<file path="src/rtl/mmio_arbiter_pkg.sv">
// Shared types for the MMIO arbiter: access size encoding and the
// sequencer state, which is also exported on the debug port.
package mmio_arbiter_pkg;
    typedef enum logic [1:0] {
        MEM_BYTE  = 2'd0,
        MEM_HALF  = 2'd1,
        MEM_WORD  = 2'd2,
        MEM_DWORD = 2'd3
    } mem_access_size_t;

    typedef enum logic [1:0] {
        ST_IDLE  = 2'd0,
        ST_ISSUE = 2'd1,
        ST_WAIT  = 2'd2,
        ST_RESP  = 2'd3
    } arb_state_t;
endpackage

</file>
<file path="src/rtl/mmio_arbiter.sv">
// Two-master round-robin arbiter/sequencer in front of one MMIO slave port.
// One access in flight at a time; a watchdog turns a hung slave into a fault.
module mmio_arbiter
    import mmio_arbiter_pkg::*;
#(
    parameter int unsigned TIMEOUT = 16
) (
    input  logic             clk,
    input  logic             reset,
    input  logic [63:0]      m0_addr_i,
    input  logic             m0_valid_i,
    input  mem_access_size_t m0_byte_en_i,
    input  logic             m0_wr_i,
    input  logic             m0_zero_extnd_i,
    input  logic [63:0]      m0_wr_data_i,
    output logic             m0_ready_o,
    output logic [63:0]      m0_data_o,
    output logic             m0_resp_valid_o,
    output logic             m0_exc_valid_o,
    output logic [4:0]       m0_exc_code_o,
    input  logic [63:0]      m1_addr_i,
    input  logic             m1_valid_i,
    input  mem_access_size_t m1_byte_en_i,
    input  logic             m1_wr_i,
    input  logic             m1_zero_extnd_i,
    input  logic [63:0]      m1_wr_data_i,
    output logic             m1_ready_o,
    output logic [63:0]      m1_data_o,
    output logic             m1_resp_valid_o,
    output logic             m1_exc_valid_o,
    output logic [4:0]       m1_exc_code_o,
    output logic [63:0]      s_addr_o,
    output logic             s_valid_o,
    output mem_access_size_t s_byte_en_o,
    output logic             s_wr_o,
    output logic             s_zero_extnd_o,
    output logic [63:0]      s_wr_data_o,
    input  logic             s_ready_i,
    input  logic [63:0]      s_data_i,
    input  logic             s_resp_valid_i,
    input  logic             s_exc_valid_i,
    input  logic [4:0]       s_exc_code_i,
    output arb_state_t       dbg_state_o
);
    // Handshake: a request transfers on a cycle where valid and ready are both
    // high; the slave request stays stable from s_valid_o rise until s_ready_i.
    arb_state_t       state_q;
    logic             last_grant_q;
    logic             owner_q;
    logic [7:0]       cnt_q;
    logic [63:0]      addr_q;
    mem_access_size_t be_q;
    logic             wr_q;
    logic             ze_q;
    logic [63:0]      wdata_q;
    logic             s_valid_q;
    logic             m0_resp_q, m0_exc_q, m1_resp_q, m1_exc_q;
    logic [63:0]      m0_data_q, m1_data_q;
    logic [4:0]       m0_code_q, m1_code_q;

    logic             idle;
    logic             grant0;
    logic             grant1;
    logic             slv_done;
    logic             timed_out;
    logic             fin_exc;
    logic [4:0]       fin_code;
    logic [63:0]      fin_data;

    // The master that did not win last time wins a tie.
    assign idle   = (state_q == ST_IDLE);
    assign grant0 = idle && m0_valid_i && (!m1_valid_i || last_grant_q);
    assign grant1 = idle && m1_valid_i && (!m0_valid_i || !last_grant_q);

    assign slv_done  = ((state_q == ST_ISSUE) && s_ready_i && (s_resp_valid_i || s_exc_valid_i))
                    || ((state_q == ST_WAIT) && (s_resp_valid_i || s_exc_valid_i));
    assign timed_out = ((state_q == ST_ISSUE) || (state_q == ST_WAIT)) && !slv_done
                    && (cnt_q == 8'(TIMEOUT - 1));

    assign fin_exc  = slv_done ? s_exc_valid_i : 1'b1;
    assign fin_code = slv_done ? (s_exc_valid_i ? s_exc_code_i : 5'd0)
                               : (wr_q ? 5'd7 : 5'd5);
    assign fin_data = (slv_done && !s_exc_valid_i) ? s_data_i : 64'd0;

    always_ff @(posedge clk) begin
        if (reset) begin
            state_q      <= ST_IDLE;
            last_grant_q <= 1'b1;
            owner_q      <= 1'b0;
            cnt_q        <= 8'd0;
            addr_q       <= 64'd0;
            be_q         <= MEM_BYTE;
            wr_q         <= 1'b0;
            ze_q         <= 1'b0;
            wdata_q      <= 64'd0;
            s_valid_q    <= 1'b0;
            m0_resp_q    <= 1'b0;
            m0_exc_q     <= 1'b0;
            m0_data_q    <= 64'd0;
            m0_code_q    <= 5'd0;
            m1_resp_q    <= 1'b0;
            m1_exc_q     <= 1'b0;
            m1_data_q    <= 64'd0;
            m1_code_q    <= 5'd0;
        end else begin
            m0_resp_q <= 1'b0;
            m0_exc_q  <= 1'b0;
            m0_data_q <= 64'd0;
            m0_code_q <= 5'd0;
            m1_resp_q <= 1'b0;
            m1_exc_q  <= 1'b0;
            m1_data_q <= 64'd0;
            m1_code_q <= 5'd0;
            case (state_q)
                ST_IDLE: begin
                    if (grant0 || grant1) begin
                        addr_q       <= grant1 ? m1_addr_i       : m0_addr_i;
                        be_q         <= grant1 ? m1_byte_en_i    : m0_byte_en_i;
                        wr_q         <= grant1 ? m1_wr_i         : m0_wr_i;
                        ze_q         <= grant1 ? m1_zero_extnd_i : m0_zero_extnd_i;
                        wdata_q      <= grant1 ? m1_wr_data_i    : m0_wr_data_i;
                        owner_q      <= grant1;
                        last_grant_q <= grant1;
                        cnt_q        <= 8'd0;
                        s_valid_q    <= 1'b1;
                        state_q      <= ST_ISSUE;
                    end
                end
                ST_ISSUE, ST_WAIT: begin
                    cnt_q <= cnt_q + 8'd1;
                    if (slv_done || timed_out) begin
                        s_valid_q <= 1'b0;
                        state_q   <= ST_RESP;
                        if (owner_q) begin
                            m1_resp_q <= !fin_exc;
                            m1_exc_q  <= fin_exc;
                            m1_data_q <= fin_data;
                            m1_code_q <= fin_code;
                        end else begin
                            m0_resp_q <= !fin_exc;
                            m0_exc_q  <= fin_exc;
                            m0_data_q <= fin_data;
                            m0_code_q <= fin_code;
                        end
                    end else if ((state_q == ST_ISSUE) && s_ready_i) begin
                        s_valid_q <= 1'b0;
                        state_q   <= ST_WAIT;
                    end
                end
                default: state_q <= ST_IDLE;
            endcase
        end
    end

    assign m0_ready_o      = grant0;
    assign m1_ready_o      = grant1;
    assign m0_resp_valid_o = m0_resp_q;
    assign m0_exc_valid_o  = m0_exc_q;
    assign m0_data_o       = m0_data_q;
    assign m0_exc_code_o   = m0_code_q;
    assign m1_resp_valid_o = m1_resp_q;
    assign m1_exc_valid_o  = m1_exc_q;
    assign m1_data_o       = m1_data_q;
    assign m1_exc_code_o   = m1_code_q;
    assign s_addr_o        = addr_q;
    assign s_valid_o       = s_valid_q;
    assign s_byte_en_o     = be_q;
    assign s_wr_o          = wr_q;
    assign s_zero_extnd_o  = ze_q;
    assign s_wr_data_o     = wdata_q;
    assign dbg_state_o     = state_q;
endmodule

</file>
<file path="config.mk">
export PLATFORM = ihp-sg13g2
export DESIGN_NAME = mmio_arbiter
export DESIGN_NICKNAME = d
export VERILOG_FILES = /design/src/rtl/mmio_arbiter_pkg.sv /design/src/rtl/mmio_arbiter.sv
export SDC_FILE = /design/constraint.sdc
export NUM_CORES = 1
export LEC_CHECK = 0
export BUFFER_PORTS_ARGS = -buffer_cell sg13g2_buf_4
export CAP_MARGIN = 10
export CORE_MARGIN = 20
export CORE_UTILIZATION = 44
export DETAILED_ROUTE_END_ITERATION = 10
export HOLD_SLACK_MARGIN = 0.06
export PLACE_DENSITY = 0.83
export SYNTH_ARGS = -nofsm -noshare
export SYNTH_HDL_FRONTEND = slang
export SYNTH_SLANG_ARGS = --single-unit
export TNS_END_PERCENT = 100
</file>
<file path="constraint.sdc">
create_clock -name clk -period 1 [get_ports clk]
set_input_delay 0.25 -clock clk [delete_from_list [all_inputs] [get_ports clk]]
set_output_delay 0.25 -clock clk [all_outputs]
set_load 0.03 [all_outputs]
</file>
; ---- Yosys cells after proc, flatten, opt, wreduce, memory -nomap -nowiden
; Index checks and enable logic that the tools add are counted.
[word_totals]
ramBits = 0
mem_bits_ro = 0
latch_bits = 0
regBits = 287
in_bits = 340
n_memories = 0
[op_classes]
n_mul = 0
order_cmp = 0
shifts = 0
bitwise_logic = 3
div_mod_pow = 0
reduce_logical = 32
n_eq_ne = 5
n_addsub = 1
muxes = 20
[ops]
columns = cell, count
row1 = two-way mux 64 bit, 3
row2 = case mux 8 bit (2 select lines), 1
row3 = logical AND 1 bit, 10
row4 = two-way mux 2 bit, 5
row5 = two-way mux 5 bit, 2
row6 = adder 8 x 1 -> 8 bit (second input constant), 1
row7 = == test 8 x 4 -> 1 bit (second input constant), 1
row8 = two-way mux 8 bit, 1
row9 = OR reduction 4 bit, 2
row10 = logical OR 1 bit, 7
row11 = zero test 1 bit, 6
row12 = two-way mux 1 bit, 6
row13 = AND reduction 2 bit, 3
row14 = case mux 2 bit (2 select lines), 1
row15 = inequality test 3 bit (second input constant), 1
row16 = NOT 1 bit, 3
row17 = AND reduction 3 bit, 1
row18 = == test 2 x 1 -> 1 bit (second input constant), 1
row19 = == test 2 bit (second input constant), 1
row20 = zero test 2 bit, 1
row21 = inequality test 2 x 1 -> 1 bit (second input constant), 1
row22 = case mux 1 bit (2 select lines), 1
row23 = nonzero test 2 bit, 1
row24 = OR reduction 2 bit, 1

; ---- Longest topological paths before layout
; Gate-level depths: netlist of run 1.
[depth]
word_depth = 10
mapped_depth = 8

; ---- Least setup slack after synthesis of run 1
; No wires, ideal clock.
[synth_path]
kind = reg2reg
startpoint = reg state_q[0] (netlist: dbg_state_o[0])
endpoint = reg m1_data_q[10] (netlist: m1_data_o[10])
setup_time_ps = 116
path_buffers = 4
stages_incl_launch_ff = 9
t_arrival_ps = 1054
slack_ps = -170
path_cell_list = dfrbpq_1 > buf_8 > nand3b_1 > buf_4 > a21o_1 > nor2_2 > buf_8 > buf_16 > and2_1
[synth_via]
elab_chain_len = 10
[synth_rtl]
columns = item, line_no
row1 = start: declaration, mmio_arbiter.sv:47  ; arb_state_t state_q;
row2 = start signal: assignment, mmio_arbiter.sv:87  ; state_q <= ST_IDLE;
row3 = start signal: assignment, mmio_arbiter.sv:126  ; state_q <= ST_ISSUE;
row4 = start signal: assignment, mmio_arbiter.sv:133  ; state_q <= ST_RESP;
row5 = == test 2 x 1 -> 1 bit, "mmio_arbiter.sv:75, mmio_arbiter.sv:77, mmio_arbiter.sv:114"
row6 = logical AND 1 bit (2 in series), mmio_arbiter.sv:75  ; assign slv_done = ((state_q == ST_ISSUE) && s_ready_i && (s_resp_valid_i || s_exc_valid_i))
row7 = logical OR 1 bit, mmio_arbiter.sv:76  ; || ((state_q == ST_WAIT) && (s_resp_valid_i || s_exc_valid_i));
row8 = zero test 1 bit, mmio_arbiter.sv:77  ; assign timed_out = ((state_q == ST_ISSUE) || (state_q == ST_WAIT)) && !slv_done
row9 = logical AND 1 bit, mmio_arbiter.sv:77
row10 = logical AND 1 bit, mmio_arbiter.sv:78  ; && (cnt_q == 8'(TIMEOUT - 1));
row11 = logical OR 1 bit, mmio_arbiter.sv:131  ; if (slv_done || timed_out) begin
row12 = NOT 1 bit (no source line), -
row13 = OR reduction 4 bit (no source line), -
row14 = end signal: assignment, mmio_arbiter.sv:137  ; m1_data_q <= fin_data;
row15 = end: declaration, mmio_arbiter.sv:58  ; logic [63:0] m0_data_q, m1_data_q;
; Several ways; a longest one is shown, not always the timed one.
; A chain may end at the register's enable or synchronous reset.

; ---- Worst setup path in the final report of run 1
[layout_path]
startpoint = reg state_q[1] (netlist: dbg_state_o[1])
endpoint = reg m0_data_q[30] (netlist: m0_data_o[30])
[layout_via]
elab_chain_len = 10
[layout_rtl]
columns = item, line_no
row1 = == test 2 x 1 -> 1 bit, "mmio_arbiter.sv:75, mmio_arbiter.sv:77, mmio_arbiter.sv:114"
row2 = logical AND 1 bit (2 in series), mmio_arbiter.sv:75
row3 = logical OR 1 bit, mmio_arbiter.sv:76
row4 = zero test 1 bit, mmio_arbiter.sv:77
row5 = logical AND 1 bit, mmio_arbiter.sv:77
row6 = logical AND 1 bit, mmio_arbiter.sv:78
row7 = logical OR 1 bit, mmio_arbiter.sv:131
row8 = NOT 1 bit (no source line), -
row9 = OR reduction 4 bit (no source line), -
row10 = end signal: assignment, mmio_arbiter.sv:142  ; m0_data_q <= fin_data;
row11 = end: declaration, mmio_arbiter.sv:58
; Several ways; a longest one is shown, not always the timed one.

==> flow_metrics.tcl, run 1 <==
set metrics [dict create \
    yosys-top-cells-area "sg13g2_dfrbpq_1, sg13g2_o21ai_1, sg13g2_nand4_1, sg13g2_a21oi_1, sg13g2_and2_1" \
    synth_area_per_cell_um2 18.0 \
    fin_hold_viols 0 \
    finalCritPeriodShare_pct 142 \
    clock_skew_ps 14.6 \
    die_area_um2 73300 \
    yosysSeqAreaShare_pct 60.0 \
    hp-class "in2reg" \
    die_x_um 271 \
    whs_ps 97.5 \
    ir_drop_mv 21.6 \
    global_route_wire_length_before_repair_um 118000 \
    post-synth-top-area-cell "sg13g2_dfrbpq_1" \
    fmax_ghz 0.705 \
    end_kind "register" \
    grt_pass1_vias 14074 \
    finalWeightedCongestion 0.660 \
    synth_cell_types 31 \
    yosys-top-cells-count "sg13g2_dfrbpq_1, sg13g2_o21ai_1, sg13g2_a21oi_1, sg13g2_inv_1, sg13g2_nand4_1" \
    drtPass1Iterations 5 \
    synthFlopType "sg13g2_dfrbpq_1" \
    worst_pin_slew_ps 229 \
    drt-total-wl_um 88600 \
    timing.setup.tns_ps -80210 \
    antenna-diode-count 0 \
    timing.critical_path.required_ps 1180 \
    drt_iter0_markers 1188 \
    tap_cells 0 \
    syn-instance-count 1298 \
    final_critical_path_setup_slack_ps -418 \
    compound_cell_area_share_of_the_yosys_netlist_pct 16.2 \
    arrival_ps 1600 \
    nets_final 2786 \
    grt_overflow 0 \
    cts_made_buffers 45 \
    post-synth-top-count-cell "sg13g2_dfrbpq_1" \
    route.detailed.wl_per_inst_um 36.2 \
    muxShareOfSynthArea_pct 0.0774 \
    cp_max_fo 7 \
    status "complete, but fails checks" \
    syn2layout_area_growth_pct 72.1 \
    max-cap-violations 0 \
    place.port_buffers 618 \
    cts_num_sinks 287 \
    viasPerCell 5.87 \
    mappedNetlistArea_um2 23400 \
    grt_antenna_before_repair 0 \
    failed_checks "setup timing" \
    static-leakage-power_nw 1220 \
    crit_path_time_final_ps 1420 \
    grt_start_max_net_pins 9 \
    groute.usage.overall_pct 14.6 \
    share_of_cells_above_drive_strength_1_pct 36.2 \
    worst_slew_margin_rel_pct 90.8 \
    route.antenna.remaining_nets 0 \
    yosys.area_share.xor_xnor_pct 0.248 \
    ys_ff_latch 287 \
    die_h_um 271 \
    cts_tree "built" \
    critical_path_class "reg2reg" \
    dpl.hpwl_um 65500 \
    clk_latency_ps 310 \
    setup_viol_count_final 290 \
    pins_over_their_fanout_limit 0 \
    vias 14374 \
    clk_pin_slew_ps 30 \
    cts-root-buf "sg13g2_buf_8" \
    rsz0062_at_grt "yes" \
    initial_util_pct 44.8 \
    io_pins 619 \
    core_area_um2 52300 \
    post-layout-total-power_mw 33.0 \
    largest_family_of_logic_cells_by_synthesized_area "compound AO/OA/AOI/OAI gates" \
    remaining_drc_errors 0 \
    synth_top_cell_area_share_pct 60.0 \
    std_cell_rows 60 \
    critPathLaunchType "register" \
    clock_path_buffers 3 \
    cts_max_level 3 \
    power.density_nw_per_um2 818 \
    synthesis.yosys.warnings 1 \
    timing.final.max_slew_violations 0 \
    synth_simple_gate_area_share_pct 13.6 \
]
-- stage by stage --
| step | instance area [um^2] | utilization, % | instances | worst slack [ps] |
|---|---|---|---|---|
| 2_1_floorplan | 26100 | - | 1584 | -85.3 |
| 3_3_place_gp | 36300 | 69.4 | 2344 | -301 |
| 3_5_place_dp | 36300 | 69.5 | 2350 | -627 |
| 4_1_cts | 39200 | 75.0 | 2417 | -356 |
| 5_1_grt | 40300 | 77.2 | 2449 | -501 |
| 6_report | 40300 | 77.2 | 2449 | -418 |
-- worst paths after layout --
kind,startpoint,end,slack [ps],depth (start not counted)
min reg2reg,s_addr_o[23],s_addr_o[23],330,2
max reg2reg,dbg_state_o[1],m0_data_o[30],-420,10
max,dbg_state_o[1],m0_data_o[30],-420,10
min,s_data_i[48],m0_data_o[48],100,2
-- repair_timing --
action	4_1_cts	5_1_grt
setup buffers	18	24
hold buffers	0	12
endpoints found under the setup margin	288	291
pin swaps	13	37
hold endpoints to repair	0	14
gates resized for setup	88	91
-- logic make-up (layout without fill, tap and decap cells) --
family	Yosys count	in the layout
AO/OA/AOI/OAI	416	416
XOR/XNOR	4	4
buffers and inverters	264	1129
flip-flops	287	287
multiplexers	1	1
other	1	287
AND/OR/NAND/NOR	325	325
-- where the power goes --
| part | switching (mW) | internal (mW) | total (mW) |
|---|---|---|---|
| logic | 3.07 | 3.06 | 6.12 |
| clock network | 3.57 | 6.46 | 10.0 |
| registers | 0.324 | 16.5 | 16.8 |
-- sequential cells by signal, summed over array words and instances, names as in the netlist, 2 cells and up --
name,count
cnt_q,8
dbg_state_o,2
s_byte_en_o,2
m0_data_o,64
m0_exc_code_o,5
m1_data_o,64
m1_exc_code_o,5
s_addr_o,64
s_wr_data_o,64
-- worst max-delay path, stage by stage (launching register included) --
cell and delay [ps]:
sg13g2_dfrbpq_2 190, sg13g2_buf_1 90, sg13g2_buf_8 80, sg13g2_buf_2 80, sg13g2_nand3b_1 130, sg13g2_a21o_1 160
sg13g2_buf_2 90, sg13g2_nor2_2 110, sg13g2_buf_8 140, sg13g2_buf_1 110, sg13g2_and2_1 120
-- layout by cell type (no fill, tap or decap), types with 5 or more instances in the layout --
master	netlist	routed
sg13g2_a21oi_1	143	141
sg13g2_and2_1	129	128
sg13g2_buf_1	42	122
sg13g2_buf_16	5	63
sg13g2_buf_2	56	51
sg13g2_buf_4	10	627
sg13g2_buf_8	16	118
sg13g2_dfrbpq_1	287	284
sg13g2_dlygate4sd3_1	0	12
sg13g2_inv_1	135	136
sg13g2_nand2b_1	5	5
sg13g2_nand4_1	134	134
sg13g2_nor2_1	17	13
sg13g2_nor2_2	4	8
sg13g2_nor3_1	11	6
sg13g2_nor3_2	1	6
sg13g2_o21ai_1	266	266
sg13g2_tiehi	1	287
-- routing by layer --
| layer | GRT usage, % | routed length [um] | part of all wire (%) | up-vias |
|---|---|---|---|---|
| Metal4 | 0.981 | 6180 | 7.0 | 10 |
| Metal5 | 0 | 146 | 0.16 | - |
| Metal3 | 22.5 | 37800 | 43 | 740 |
| Metal2 | 36.6 | 44400 | 50 | 6919 |
| Metal1 | - | - | - | 6705 |
-- area by class of cell --
class                   count  area (um^2)
clock buffers              49         2030
tie cells                 287         2080
inverters                 135          735
repair buffers            944        14300
clock inverters             1         5.44
flip-flops and latches    287        14100
multi-input cells         746         7150
fillers                  1912        11900
Note: power is estimated with default switching activity, not from simulation.
==> run 2, diff against run 1 <==
--- a/config.mk
+++ b/config.mk
@@ -12,6 +12,7 @@
 export DETAILED_ROUTE_END_ITERATION = 10
 export HOLD_SLACK_MARGIN = 0.06
 export PLACE_DENSITY = 0.83
+export RECOVER_POWER = 25
 export SYNTH_ARGS = -nofsm -noshare
 export SYNTH_HDL_FRONTEND = slang
 export SYNTH_SLANG_ARGS = --single-unit
==> run 2 against run 1 <==
  * The run still ends with setup timing unresolved
  * Routed wire length is essentially flat
  * First-iteration DRC count fell by 2.7%
  * Maximum frequency is 0.15% lower
  * Critical path depth unchanged
  * Critical endpoint unchanged
  * Via count up 0.31%
  * Count of clock-buffer cells in the layout unchanged
  * Largest power group unchanged
  * Cell count stayed put
  * Global-route usage did not move
  * Non-clock buffer count is the same
  * Clock skew about the same
  * Worst hold slack barely moved
  * Clock power is essentially flat
==> flow_metrics.tcl, run 2 (synthesis gave the netlist of run 1 again) <==
set metrics [dict create \
    route.antenna.remaining_nets 0 \
    arrival_ps 1600 \
    path_depth 10 \
    cp_top_family "buffers and inverters" \
    timing.setup.tns_ps -79930 \
    r2r-start "dbg_state_o[1]" \
    critical_path_class "reg2reg" \
    grt_start_max_net_pins 9 \
    dpl.hpwl_um 65500 \
    fmax_ghz 0.704 \
    drt-total-wl_um 88600 \
    status "complete, but fails checks" \
    static-leakage-power_nw 1230 \
    grt_overflow 0 \
    setup_viol_count_final 290 \
    cp-endpoint "m0_data_o[30]" \
    cts_made_buffers 45 \
    viasPerCell 5.89 \
    end_kind "register" \
    pins_over_their_fanout_limit 0 \
    cts_tree "built" \
    timing.critical_path.required_ps 1180 \
    groute.usage.overall_pct 14.6 \
    hp-class "in2reg" \
    clock_skew_ps 14.5 \
    syn2layout_area_growth_pct 70.0 \
    rsz0062_at_grt "yes" \
    die_area_um2 73300 \
    reg2reg_depth 10 \
    core_area_um2 52300 \
    clk_latency_ps 310 \
    clock_path_buffers 3 \
    worst_pin_slew_ps 228 \
    min_path_cells 2 \
    worst_slew_margin_rel_pct 90.9 \
    nets_final 2786 \
    drtPass1Iterations 5 \
    drt_iter0_markers 1156 \
    ir_drop_mv 21.6 \
    finalCritPeriodShare_pct 142 \
    post-layout-total-power_mw 33.0 \
    place.port_buffers 618 \
    power.density_nw_per_um2 828 \
    clk_pin_slew_ps 30 \
    fin_hold_viols 0 \
    remaining_drc_errors 0 \
    initial_util_pct 44.8 \
    tap_cells 0 \
    crit_path_time_final_ps 1420 \
    die_h_um 271 \
    layout_commonest_cell "sg13g2_buf_4" \
    cts_max_level 3 \
    route.detailed.wl_per_inst_um 36.2 \
    final_critical_path_setup_slack_ps -420 \
    global_route_wire_length_before_repair_um 118000 \
    max-cap-violations 0 \
    cts_num_sinks 287 \
    cp_slowest_stage_delay_ps 190 \
    timing.final.max_slew_violations 0 \
    critical_path.slowest_cell "sg13g2_dfrbpq_2" \
    crit_buf_inv 6 \
    vias 14418 \
    cp_max_fo 7 \
    finalWeightedCongestion 0.660 \
    share_of_cells_above_drive_strength_1_pct 33.4 \
    setup.reg_to_reg.worst_slack_ps -420 \
    cts-root-buf "sg13g2_buf_8" \
    worstSetupStartpoint "dbg_state_o[1]" \
    most-common-layout-cells "sg13g2_buf_4, sg13g2_tiehi, sg13g2_dfrbpq_1" \
    rr_endpoint "m0_data_o[30]" \
    failed_checks "setup timing" \
    crit_path_cell_trace "buf_1 > buf_8 > buf_2 > nand3b_1 > a21o_1 > buf_2 > nor2_2 > buf_8 > buf_1 > and2_1" \
    critPathLaunchType "register" \
    antenna-diode-count 0 \
    die_x_um 271 \
    std_cell_rows 60 \
    grt_antenna_before_repair 0 \
    io_pins 619 \
    grt_pass1_vias 14074 \
]
## run 2: cell count changes in the layout (fill, tap and decap cells not counted)
cell | previous run | this run
sg13g2_buf_1 | 122 | 191
sg13g2_buf_4 | 627 | 558
## run 2: metal layers
layer / track usage (%) / vias to the layer above / routed length [um]
Metal1: - / 6707 / -
Metal4: 0.981 / 8 / 5890
Metal2: 36.6 / 6982 / 44700
Metal3: 22.5 / 721 / 37900
Metal5: 0 / - / 72
## run 2: cell type report
class                           instances  area (um^2)
Clock inverter                          1         5.44
Clock buffer                           49         2030
Fill cell                            1975        12400
Inverter                              135          735
Timing Repair Buffer                  944        13800
Sequential cell                       287        14100
Tie cell                              287         2080
Multi-Input combinational cell        746         7150
## run 2: how the worst min path moves through the flow
stage | end | slack (ps) | start
after floorplan | cnt_q[3] | 260 | cnt_q[3]
after global placement | s_wr_data_o[53] | 320 | s_wr_data_o[53]
after detailed placement | s_wr_data_o[9] | 320 | s_wr_data_o[9]
after CTS | m1_data_o[57] | 70 | s_data_i[57]
after global routing | m0_data_o[48] | 60 | s_data_i[48]
final | m0_data_o[48] | 100 | s_data_i[48]
## run 2: what timing repair did
action	in CTS	in global routing
endpoints found under the hold margin	0	14
pin swaps	13	37
gates resized for setup	88	91
setup endpoints to repair	288	291
hold buffers	0	12
setup buffers	18	24
gates cloned	0	0
## run 2: power by group
| group | internal (mW) | switching, mW |
|---|---|---|
| Clock | 6.46 | 3.59 |
| Sequential | 16.5 | 0.323 |
| Combinational | 3.04 | 3.07 |
## run 2: stage by stage
step | std cells | setup slack (ps) | hold WS (ps) | area, um^2 | utilization (%)
after floorplan | 1584 | -85.3 | 263 | 26100 | -
after detailed placement | 2350 | -627 | 321 | 36300 | 69.5
after CTS | 2417 | -356 | 70.7 | 39200 | 75.0
final | 2449 | -420 | 97.5 | 39800 | 76.2
after global routing | 2449 | -501 | 59.9 | 39800 | 76.2
after global placement | 2344 | -301 | 319 | 36300 | 69.4
==> run 3, diff against run 2 <==
--- a/config.mk
+++ b/config.mk
@@ -11,7 +11,8 @@
 export CORE_UTILIZATION = 44
 export DETAILED_ROUTE_END_ITERATION = 10
 export HOLD_SLACK_MARGIN = 0.06
-export PLACE_DENSITY = 0.83
+export MAX_ROUTING_LAYER = Metal4
+export PLACE_DENSITY = 0.78
 export RECOVER_POWER = 25
 export SYNTH_ARGS = -nofsm -noshare
 export SYNTH_HDL_FRONTEND = slang
==> run 3 against run 2 <==
  * The run still ends with setup timing unresolved
  * Register-to-register slack improved by 40 ps
  * Largest cell class unchanged
  * Global-route usage increased by 5.0 points
  * Clock skew decreased by 3.7 ps
  * Critical path type unchanged
  * Design area increased by 0.26%
==> flow_metrics.tcl, run 3 (synthesis gave the netlist of run 1 again) <==
set metrics [dict create \
    grtUsagemetal3_pct 22.1 \
    drt_iter0_markers 917 \
    antenna-diode-count 0 \
    end_kind "register" \
    remaining_drc_errors 0 \
    finalCritPeriodShare_pct 138 \
    grt_pass1_vias 13993 \
    core_area_um2 52300 \
    pre_cts_ws_ps -347 \
    r2r-start "dbg_state_o[1]" \
    rsz0062_at_grt "yes" \
    groute.usage.overall_pct 19.6 \
    power.density_nw_per_um2 827 \
    ir_drop_mv 59.6 \
    clock_skew_ps 10.7 \
    rr_endpoint "m0_data_o[23]" \
    fmax_ghz 0.727 \
    worst_pin_slew_ps 212 \
    die_area_um2 73300 \
    internal_power_mw 26.2 \
    grt_antenna_before_repair 0 \
    io_pins 619 \
    place.port_buffers 618 \
    crit_path_time_final_ps 1380 \
    finalWeightedCongestion 0.827 \
    final_critical_path_setup_slack_ps -376 \
    std_cell_rows 60 \
    grt_use_metal4_pct 0.810 \
    cp_max_fo 8 \
    p_switching_mw 6.86 \
    hp-class "in2reg" \
    finalInstanceArea_um2 39900 \
    global_route_wire_length_before_repair_um 116000 \
    seq_power_share_pct 50.9 \
    worstSetupStartpoint "dbg_state_o[1]" \
    grt_use_metal2_pct 35.3 \
    post-layout-total-power_mw 33.0 \
    grt_overflow 0 \
    clock_path_buffers 3 \
    static-leakage-power_nw 1210 \
    initial_util_pct 44.8 \
    share_of_cells_above_drive_strength_1_pct 33.6 \
    fin_hold_viols 0 \
    place_inst 2358 \
    drt-total-wl_um 84300 \
    power_switching_share_pct 20.8 \
    layout_commonest_cell "sg13g2_buf_4" \
    route.detailed.wl_per_inst_um 34.6 \
    nets_final 2774 \
    worst_hold_startpoint "s_data_i[61]" \
    tap_cells 0 \
    grt_busiest_layer "Metal2" \
    failed_checks "setup timing" \
    dpl.hpwl_um 66300 \
    max-cap-violations 0 \
    critPathLaunchType "register" \
    comb_power_share_pct 18.8 \
    most-common-layout-cells "sg13g2_buf_4, sg13g2_tiehi, sg13g2_dfrbpq_1" \
    timing.setup.tns_ps -68780 \
    cts_num_sinks 287 \
    timing.critical_path.required_ps 1180 \
    grt_start_max_net_pins 9 \
    worst_slew_margin_rel_pct 91.6 \
    critical_path_class "reg2reg" \
    syn2layout_area_growth_pct 70.4 \
    setup.reg_to_reg.worst_slack_ps -380 \
    timing.final.max_slew_violations 0 \
    vias 13685 \
    reg2reg_depth 10 \
    drtPass1Iterations 5 \
    clockPowerShare_pct 30.2 \
    route.antenna.remaining_nets 0 \
    status "complete, but fails checks" \
    clk_pin_slew_ps 30 \
    die_h_um 271 \
    final_cells 2437 \
    die_x_um 271 \
    clk_latency_ps 310 \
    arrival_ps 1550 \
    pins_over_their_fanout_limit 0 \
    viasPerCell 5.62 \
    cts_tree "built" \
    setup_viol_count_final 290 \
    dpl_cell_area_um2 36500 \
    cts_made_buffers 45 \
    cts-root-buf "sg13g2_buf_8" \
    cp-endpoint "m0_data_o[23]" \
    cts_max_level 3 \
]
run 3: power by group through the flow:
stage	Combinational, mW	Sequential, mW	Clock, mW
after floorplan	1.94	17.5	0
after global placement	5.11	16.9	0
after global routing	6.56	16.9	10.4
after detailed placement	5.22	17.0	0
final	6.22	16.8	9.99
after CTS	5.81	16.8	9.94
run 3: final cells by class:
| cell class | instances | area, um^2 |
|---|---|---|
| flip-flops and latches | 287 | 14100 |
| repair buffers | 932 | 13900 |
| fillers | 2033 | 12300 |
| multi-input cells | 746 | 7130 |
| tie cells | 287 | 2080 |
| clock buffers | 49 | 2030 |
| inverters | 135 | 735 |
| clock inverters | 1 | 5.44 |
run 3: what timing repair did:
item / in CTS / in global routing
hold endpoints to repair: 0 / 1
hold buffers: 0 / 1
resized for setup: 105 / 67
endpoints found under the setup margin: 278 / 290
pin swaps: 44 / 49
setup buffers: 19 / 16
run 3: worst min path at each step:
stage                                  to  slack (ps)  cells after the start
after global placement    s_wr_data_o[54]         320                      2
final                       m0_data_o[61]         100                      2
after CTS                   m1_data_o[14]          70                      2
after detailed placement   s_wr_data_o[1]         320                      2
after floorplan                  cnt_q[3]         260                      1
after global routing        m1_data_o[16]          60                      2
run 3: routing by layer:
layer   vias up  wire, um
Metal3      504     36300
Metal1     6689         -
Metal2     6492     44200
Metal4        0      3850
Metal5        -         0
run 3: critical path, stage by stage, from the launching register on:
cell             delay (ps)
sg13g2_dfrbpq_2         180
sg13g2_buf_1             90
sg13g2_buf_8             80
sg13g2_buf_2             80
sg13g2_nand3b_1         130
sg13g2_a21o_1           170
sg13g2_nor2_2           140
sg13g2_buf_2            130
sg13g2_buf_8             90
sg13g2_buf_16            70
sg13g2_and2_1            90
run 3: per-stage QoR:
step	hold WS, ps	util (%)
floorplan	263	-
global placement	320	69.7
detailed placement	322	69.8
CTS	68.9	75.9
global route	57.7	76.4
finish	96.0	76.4
